--- src/rtl/sample_iterator_if.sv ---
// Bus between the bbox stage (R13 side) and the hash stage (R14 side) for sample_iterator.
// master = upstream/downstream environment, slave = the iterator itself.
interface sample_iterator_if #(
    parameter int SIGFIG      = 24,
    parameter int VERTS       = 3,
    parameter int AXIS        = 3,
    parameter int COLORS      = 3,
    parameter int NUM_SAMPLES = 2
);
    logic [VERTS-1:0][AXIS-1:0][SIGFIG-1:0]  tri_R13S;
    logic [COLORS-1:0][SIGFIG-1:0]           color_R13U;
    logic [1:0][1:0][SIGFIG-1:0]             box_R13S;
    logic                                    validTri_R13H;
    logic [3:0]                              subSample_RnnnnU;
    logic                                    halt_RnnnnL;
    logic [VERTS-1:0][AXIS-1:0][SIGFIG-1:0]  tri_R14S;
    logic [COLORS-1:0][SIGFIG-1:0]           color_R14U;
    logic [NUM_SAMPLES-1:0][1:0][SIGFIG-1:0] sample_R14S;
    logic [NUM_SAMPLES-1:0]                  validSamp_R14H;

    modport master (
        output tri_R13S, color_R13U, box_R13S, validTri_R13H, subSample_RnnnnU,
        input  halt_RnnnnL, tri_R14S, color_R14U, sample_R14S, validSamp_R14H
    );

    modport slave (
        input  tri_R13S, color_R13U, box_R13S, validTri_R13H, subSample_RnnnnU,
        output halt_RnnnnL, tri_R14S, color_R14U, sample_R14S, validSamp_R14H
    );
endinterface

--- src/rtl/sample_iterator.sv ---
// Walks a snapped bounding box on the MSAA sub-sample grid, NUM_SAMPLES x-adjacent samples per cycle.
// Optional SAMPLE_ITER_PERF_EN adds accepted-triangle and emitted-sample counters.

// One sample lane: x offset from the row cursor and its in-box test.
module sample_iterator_lane #(
    parameter int SIGFIG = 24,
    parameter int LANE   = 0
) (
    input  logic signed [SIGFIG-1:0] cur_x,
    input  logic signed [SIGFIG-1:0] step,
    input  logic signed [SIGFIG-1:0] ur_x,
    output logic signed [SIGFIG-1:0] samp_x,
    output logic                     samp_vld
);
    localparam logic signed [SIGFIG-1:0] LANE_K = SIGFIG'(LANE);

    always_comb begin
        samp_x   = cur_x + step * LANE_K;
        samp_vld = (samp_x <= ur_x);
    end
endmodule

module sample_iterator #(
    parameter int SIGFIG      = 24,
    parameter int RADIX       = 10,
    parameter int VERTS       = 3,
    parameter int AXIS        = 3,
    parameter int COLORS      = 3,
    parameter int NUM_SAMPLES = 2
) (
    input  logic clk,
    input  logic rst,
    sample_iterator_if.slave bus
`ifdef SAMPLE_ITER_PERF_EN
    ,
    output logic [31:0] triCount_RnnnnU,
    output logic [31:0] sampCount_RnnnnU
`endif
);
    typedef enum logic {WAIT, TEST} state_t;

    localparam logic signed [SIGFIG-1:0] STEP_1X  = SIGFIG'(1 << RADIX);
    localparam logic signed [SIGFIG-1:0] STEP_4X  = SIGFIG'(1 << (RADIX - 1));
    localparam logic signed [SIGFIG-1:0] STEP_16X = SIGFIG'(1 << (RADIX - 2));
    localparam logic signed [SIGFIG-1:0] STEP_64X = SIGFIG'(1 << (RADIX - 3));
    localparam logic signed [SIGFIG-1:0] NS_K     = SIGFIG'(NUM_SAMPLES);

    state_t state, state_nxt;

    logic [VERTS-1:0][AXIS-1:0][SIGFIG-1:0]  tri_q, tri_r14;
    logic [COLORS-1:0][SIGFIG-1:0]           color_q, color_r14;
    logic [NUM_SAMPLES-1:0][1:0][SIGFIG-1:0] samp_r14;
    logic [NUM_SAMPLES-1:0]                  vld_r14;

    logic signed [SIGFIG-1:0] ll_x, ll_y, ur_x, ur_y, step_q, cur_x, cur_y;
    logic signed [SIGFIG-1:0] step_dec, row_adv;
    logic signed [SIGFIG-1:0] in_ll_x, in_ll_y, in_ur_x, in_ur_y;
    logic                     accept, box_inv, wrap, last;

    logic [NUM_SAMPLES-1:0][SIGFIG-1:0] lane_x;
    logic [NUM_SAMPLES-1:0]             lane_vld;

    assign in_ll_x = $signed(bus.box_R13S[0][0]);
    assign in_ll_y = $signed(bus.box_R13S[0][1]);
    assign in_ur_x = $signed(bus.box_R13S[1][0]);
    assign in_ur_y = $signed(bus.box_R13S[1][1]);
    assign box_inv = (in_ur_x < in_ll_x) || (in_ur_y < in_ll_y);
    assign row_adv = step_q * NS_K;

    always_comb begin
        step_dec = STEP_1X;
        if      (bus.subSample_RnnnnU[3]) step_dec = STEP_1X;
        else if (bus.subSample_RnnnnU[2]) step_dec = STEP_4X;
        else if (bus.subSample_RnnnnU[1]) step_dec = STEP_16X;
        else if (bus.subSample_RnnnnU[0]) step_dec = STEP_64X;
    end

    genvar gi;
    generate
        for (gi = 0; gi < NUM_SAMPLES; gi++) begin : g_lane
            sample_iterator_lane #(
                .SIGFIG (SIGFIG),
                .LANE   (gi)
            ) u_lane (
                .cur_x    (cur_x),
                .step     (step_q),
                .ur_x     (ur_x),
                .samp_x   (lane_x[gi]),
                .samp_vld (lane_vld[gi])
            );
        end
    endgenerate

    always_ff @(posedge clk or posedge rst) begin
        if (rst) state <= WAIT;
        else     state <= state_nxt;
    end

    // Row wraps once the next group would start past ur_x; the last row is the one
    // whose successor would start past ur_y.
    always_comb begin
        state_nxt = state;
        accept    = 1'b0;
        wrap      = (cur_x + row_adv) > ur_x;
        last      = wrap && ((cur_y + step_q) > ur_y);
        case (state)
            WAIT: begin
                if (bus.validTri_R13H) begin
                    accept = 1'b1;
                    if (!box_inv) state_nxt = TEST;
                end
            end
            TEST: begin
                if (last) state_nxt = WAIT;
            end
            default: state_nxt = WAIT;
        endcase
    end

    always_ff @(posedge clk or posedge rst) begin
        if (rst) begin
            tri_q     <= '0;
            color_q   <= '0;
            ll_x      <= '0;
            ll_y      <= '0;
            ur_x      <= '0;
            ur_y      <= '0;
            step_q    <= '0;
            cur_x     <= '0;
            cur_y     <= '0;
            tri_r14   <= '0;
            color_r14 <= '0;
            samp_r14  <= '0;
            vld_r14   <= '0;
        end else begin
            vld_r14 <= '0;
            if (accept) begin
                tri_q   <= bus.tri_R13S;
                color_q <= bus.color_R13U;
                ll_x    <= in_ll_x;
                ll_y    <= in_ll_y;
                ur_x    <= in_ur_x;
                ur_y    <= in_ur_y;
                step_q  <= step_dec;
                cur_x   <= in_ll_x;
                cur_y   <= in_ll_y;
            end else if (state == TEST) begin
                tri_r14   <= tri_q;
                color_r14 <= color_q;
                vld_r14   <= lane_vld;
                for (int i = 0; i < NUM_SAMPLES; i++) begin
                    samp_r14[i][0] <= lane_x[i];
                    samp_r14[i][1] <= cur_y;
                end
                if (wrap) begin
                    cur_x <= ll_x;
                    cur_y <= cur_y + step_q;
                end else begin
                    cur_x <= cur_x + row_adv;
                end
            end
        end
    end

    assign bus.halt_RnnnnL    = (state == WAIT);
    assign bus.tri_R14S       = tri_r14;
    assign bus.color_R14U     = color_r14;
    assign bus.sample_R14S    = samp_r14;
    assign bus.validSamp_R14H = vld_r14;

`ifdef SAMPLE_ITER_PERF_EN
    always_ff @(posedge clk or posedge rst) begin
        if (rst) begin
            triCount_RnnnnU  <= '0;
            sampCount_RnnnnU <= '0;
        end else begin
            if (accept) triCount_RnnnnU <= triCount_RnnnnU + 32'd1;
            sampCount_RnnnnU <= sampCount_RnnnnU + 32'($countones(vld_r14));
        end
    end
`endif

    a_mode_onehot: assert property (@(posedge clk) disable iff (rst)
        accept |-> $onehot(bus.subSample_RnnnnU));
endmodule

--- src/flat_wrapper.sv ---
// flat-port wrapper written by rule: the top's interface ports become plain ports
module sample_iterator_flat 
#(
    parameter int SIGFIG      = 24,
    parameter int RADIX       = 10,
    parameter int VERTS       = 3,
    parameter int AXIS        = 3,
    parameter int COLORS      = 3,
    parameter int NUM_SAMPLES = 2
)
  (clk, rst, bus_tri_R13S, bus_color_R13U, bus_box_R13S, bus_validTri_R13H, bus_subSample_RnnnnU, bus_halt_RnnnnL, bus_tri_R14S, bus_color_R14U, bus_sample_R14S, bus_validSamp_R14H);
  sample_iterator_if #(.SIGFIG(SIGFIG), .VERTS(VERTS), .AXIS(AXIS), .COLORS(COLORS), .NUM_SAMPLES(NUM_SAMPLES)) bus_i ();
  input  logic clk;
  input  logic rst;
  input wire logic [$bits(bus_i.tri_R13S)-1:0] bus_tri_R13S;
  input wire logic [$bits(bus_i.color_R13U)-1:0] bus_color_R13U;
  input wire logic [$bits(bus_i.box_R13S)-1:0] bus_box_R13S;
  input wire logic [$bits(bus_i.validTri_R13H)-1:0] bus_validTri_R13H;
  input wire logic [$bits(bus_i.subSample_RnnnnU)-1:0] bus_subSample_RnnnnU;
  output wire logic [$bits(bus_i.halt_RnnnnL)-1:0] bus_halt_RnnnnL;
  output wire logic [$bits(bus_i.tri_R14S)-1:0] bus_tri_R14S;
  output wire logic [$bits(bus_i.color_R14U)-1:0] bus_color_R14U;
  output wire logic [$bits(bus_i.sample_R14S)-1:0] bus_sample_R14S;
  output wire logic [$bits(bus_i.validSamp_R14H)-1:0] bus_validSamp_R14H;
  assign bus_i.tri_R13S = bus_tri_R13S;
  assign bus_i.color_R13U = bus_color_R13U;
  assign bus_i.box_R13S = bus_box_R13S;
  assign bus_i.validTri_R13H = bus_validTri_R13H;
  assign bus_i.subSample_RnnnnU = bus_subSample_RnnnnU;
  assign bus_halt_RnnnnL = bus_i.halt_RnnnnL;
  assign bus_tri_R14S = bus_i.tri_R14S;
  assign bus_color_R14U = bus_i.color_R14U;
  assign bus_sample_R14S = bus_i.sample_R14S;
  assign bus_validSamp_R14H = bus_i.validSamp_R14H;
  sample_iterator #(.SIGFIG(SIGFIG), .RADIX(RADIX), .VERTS(VERTS), .AXIS(AXIS), .COLORS(COLORS), .NUM_SAMPLES(NUM_SAMPLES)) u_core (.clk(clk), .rst(rst), .bus(bus_i));
endmodule
--- config.mk ---
export PLATFORM = ihp-sg13g2
export DESIGN_NAME = sample_iterator_flat
export DESIGN_NICKNAME = d
export VERILOG_FILES = /design/src/rtl/sample_iterator_if.sv /design/src/rtl/sample_iterator.sv /design/src/flat_wrapper.sv
export SDC_FILE = /design/constraint.sdc
export NUM_CORES = 2
export LEC_CHECK = 0
export BUFFER_PORTS_ARGS = -buffer_cell sg13g2_buf_1
export CORE_MARGIN = 24
export CORE_UTILIZATION = 30
export CTS_BUF_LIST = sg13g2_buf_8
export DETAILED_ROUTE_END_ITERATION = 16
export HOLD_SLACK_MARGIN = 0.12
export SETUP_SLACK_MARGIN = 0.1
export SYNTH_ARGS = -nofsm -noshare
export SYNTH_HDL_FRONTEND = slang
export SYNTH_HIERARCHICAL = 1
export SYNTH_SLANG_ARGS = --single-unit
--- constraint.sdc ---
create_clock -name clk -period 41.4 [get_ports clk]
set_clock_uncertainty 0.2 [all_clocks]
set_input_delay 8.28 -clock clk [delete_from_list [all_inputs] [get_ports clk]]
set_output_delay 8.28 -clock clk [all_outputs]
set_load 0.05 [all_outputs]
==> results.cfg <==
[run_status]
status = finished, violations left
failed_checks = fanout limit

[clock_tree]
cts_buffers = 116
cts_tree = built
clkTransAtPathRegs_ps = 30
post-cts-setup-buffers = 0
clkLatencyLatePin_ps = 410
clock_sinks = 775
cts.path.max_buffers = 3
htree_levels = 4
root_buffer = buf_8

[route]
postRouteWirelength_mm = 173
wirelength_metal2_mm = 83.4
wl_metal4_mm = 3.81
metal3WireLength_mm = 85.7
ant_nets = 0
dr.first_iter.drc_count = 1534
drc = 0
wire_per_inst_um = 38.6
firstDrtPassIters = 4
vias = 28400
via_per_inst = 6.34

[timing]
final.setup.tns_ps = 0
slew_headroom = 0.518
finalSetupViolations = 0
min_period_ps = 10590
timing.final.crit_share = 0.256
timing.hold.ws_ps = 110
drv_fanout = 1
grt_setup_unrepaired = false
tightestPinTransition_ps = 1210
drv_slew = 0
fin_ws_ps = 30810
clock.fmax_mhz = 94.4
hold_viol = 0

[place]
routabilityCongestion = 0.583
hpwl_mm = 143
placed_area_um2 = 74400
io_buffers = 777
place_worst_setup_slack_ps = 30370

[floorplanning]
fp.dieArea_um2 = 276000
initial_core_util = 0.303
ios = 778
die_y_um = 525
num_rows = 125
die_w_um = 525
nWellTaps = 0
core_area_um2 = 225000

[worst_setup_path]
endpoint_kind = async pin
critPathKind = input port to async pin
path_cells = buf_1 -> inv_1 -> buf_1 -> buf_1 -> buf_1 -> buf_1 -> buf_1 -> buf_1 -> buf_1 -> buf_1 -> buf_1
cpMostUsedCell = buf_1
worst-path-max-fanout = 8
critical_path.slowest_cell = buf_1
critPathMaxStageDelay_ps = 270
worst_ep_required_time_ps = 41410
cp-start-kind = input port
crit_arrival_ps = 10600

[power_and_ir_drop]
clockPowerShare = 0.131
p_sw_frac = 0.324
pwr_density_cell_nw_per_um2 = 41.3
p_switching_mw = 1.06
total_power_mw = 3.28
leakagePower_nw = 9590
power_frac_comb = 0.359
seqPwrFrac = 0.511
intPower_mw = 2.21
ir_drop_mv = 0.656

[synth]
syn-cell-area_um2 = 68300
synthFlopType = dfrbpq_1
synth.area.top_cells = dfrbpq_1 (56%), mux2_1 (19%), o21ai_1 (2.8%)
ys.warnings.count = 6
synth.yosys.seq_area_share = 0.556
synth_top_area_frac = 0.556
yosysUniqueCellTypes = 39
synth_most_common_cell = dfrbpq_1
synth_top_cell_by_area = dfrbpq_1
synthCells = 3318
synth_common_cells = dfrbpq_1 (775), mux2_1 (715), buf_1 (246)
ys_ff_latch = 775
syn_avg_cell_area_um2 = 20.6

[run]
maxCapViolations = 0

[cells_and_area]
drive_above_1_share = 0.0328
seqCellArea_um2 = 38000
multi_input_area_um2 = 27000
final_cell_area_um2 = 79500
fillerInstances = 14000
syn_to_final_growth_pct = 16.3
final_nets = 4848

[grt]
first_global_vias = 30200
grt_overflow_total = 0
grt_pass1_wl_mm = 246
antenna_found_initial = 9
grt_max_degree = 20
grt_usage = 0.0785

[hold_path]
worstHoldPathType = register to register
-- area by class of cell --
class / count / area share
clock inverter: 7 / 0.000685
sequential: 775 / 0.478
multi-input combinational: 2106 / 0.339
inverter: 146 / 0.0100
timing repair buffer: 1252 / 0.128
clock buffer: 129 / 0.0383
antenna: 8 / 0.000548
tie: 60 / 0.00548
-- worst paths after layout --
path                                                         end  slack, ps                      startpoint  depth (start not counted)
max reg2reg                         u_core/cur_x[12]$_DFFE_PP0P_      37040    u_core/step_q[8]$_DFFE_PP0P_                         16
min reg2reg                u_core/bus.color_R14U[43]$_DFFE_PP0P_        110  u_core/color_q[43]$_DFFE_PP0P_                          1
max in group clk                  u_core/color_q[60]$_DFFE_PP0P_      30880               bus_validTri_R13H                         10
min                        u_core/bus.color_R14U[43]$_DFFE_PP0P_        110  u_core/color_q[43]$_DFFE_PP0P_                          1
min in group asynchronous          u_core/tri_q[128]$_DFFE_PP0P_       8090                             rst                          2
max                                 u_core/tri_q[78]$_DFFE_PP0P_      30810                             rst                         11
-- worst max-delay path, delay by kind of cell --
family / cells / cell delay, ps
buffers and inverters: 11 / 2310
-- state kept, by name, indices dropped and copies added, names as in the netlist --
| register | cells |
|---|---|
| u_core/tri_q | 216 |
| u_core/ur_x | 24 |
| u_core/cur_y | 24 |
| u_core/step_q | 4 |
| u_core/bus.sample_R14S | 72 |
| u_core/color_q | 72 |
| u_core/bus.tri_R14S | 216 |
| u_core/bus.color_R14U | 72 |
| u_core/ll_x | 24 |
| u_core/bus.validSamp_R14H | 2 |
| u_core/state | 1 |
| u_core/cur_x | 24 |
| u_core/ur_y | 24 |
-- stage by stage --
step,instances,utilization
CTS,4475,0.352
detailed placement,4221,0.330
finish,4483,0.353
floorplan,3377,-
global route,4482,0.352
global placement,4221,0.330
-- placed cells by master (no fill, tap or decap), drive strengths merged, types with 64 or more instances in the layout --
cell type,count
a21oi,95
buf,1263
dfrbpq,775
dlygate4sd3,118
inv,153
mux2,715
nand2,172
nand2b,77
nand3,64
nor2,121
nor3,86
o21ai,210
xnor2,70
-- cells by family after synthesis --
family | count (synthesis) | share of synthesized area
AO/OA/AOI/OAI | 430 | 0.0646
XOR/XNOR | 128 | 0.0272
buffers and inverters | 436 | 0.0492
flip-flops | 775 | 0.556
multiplexers | 715 | 0.190
other | 1 | 0.000106
AND/OR/NAND/NOR | 833 | 0.113
-- timing repair --
action | CTS | global route
resized for setup | 0 | 0
endpoints found under the hold margin | 82 | 0
hold buffers | 118 | 0
-- metal layers --
| metal | part of all wire | GRT usage | vias to the layer above |
|---|---|---|---|
| Metal1 | - | - | 14500 |
| Metal4 | 0.022 | 0.00239 | 20 |
| Metal5 | 0.0017 | 0.00153 | - |
| Metal3 | 0.49 | 0.139 | 588 |
| Metal2 | 0.48 | 0.174 | 13300 |
-- power groups by stage --
stage                     Clock, mW  Sequential (mW)  Combinational [mW]
after global placement            0             1.69                1.10
final                         0.429             1.68                1.18
after global routing          0.452             1.71                1.27
after CTS                     0.425             1.68                1.18
after floorplan                   0             1.96               0.598
after detailed placement          0             1.69                1.11
Note: power is estimated with default switching activity, not from simulation.
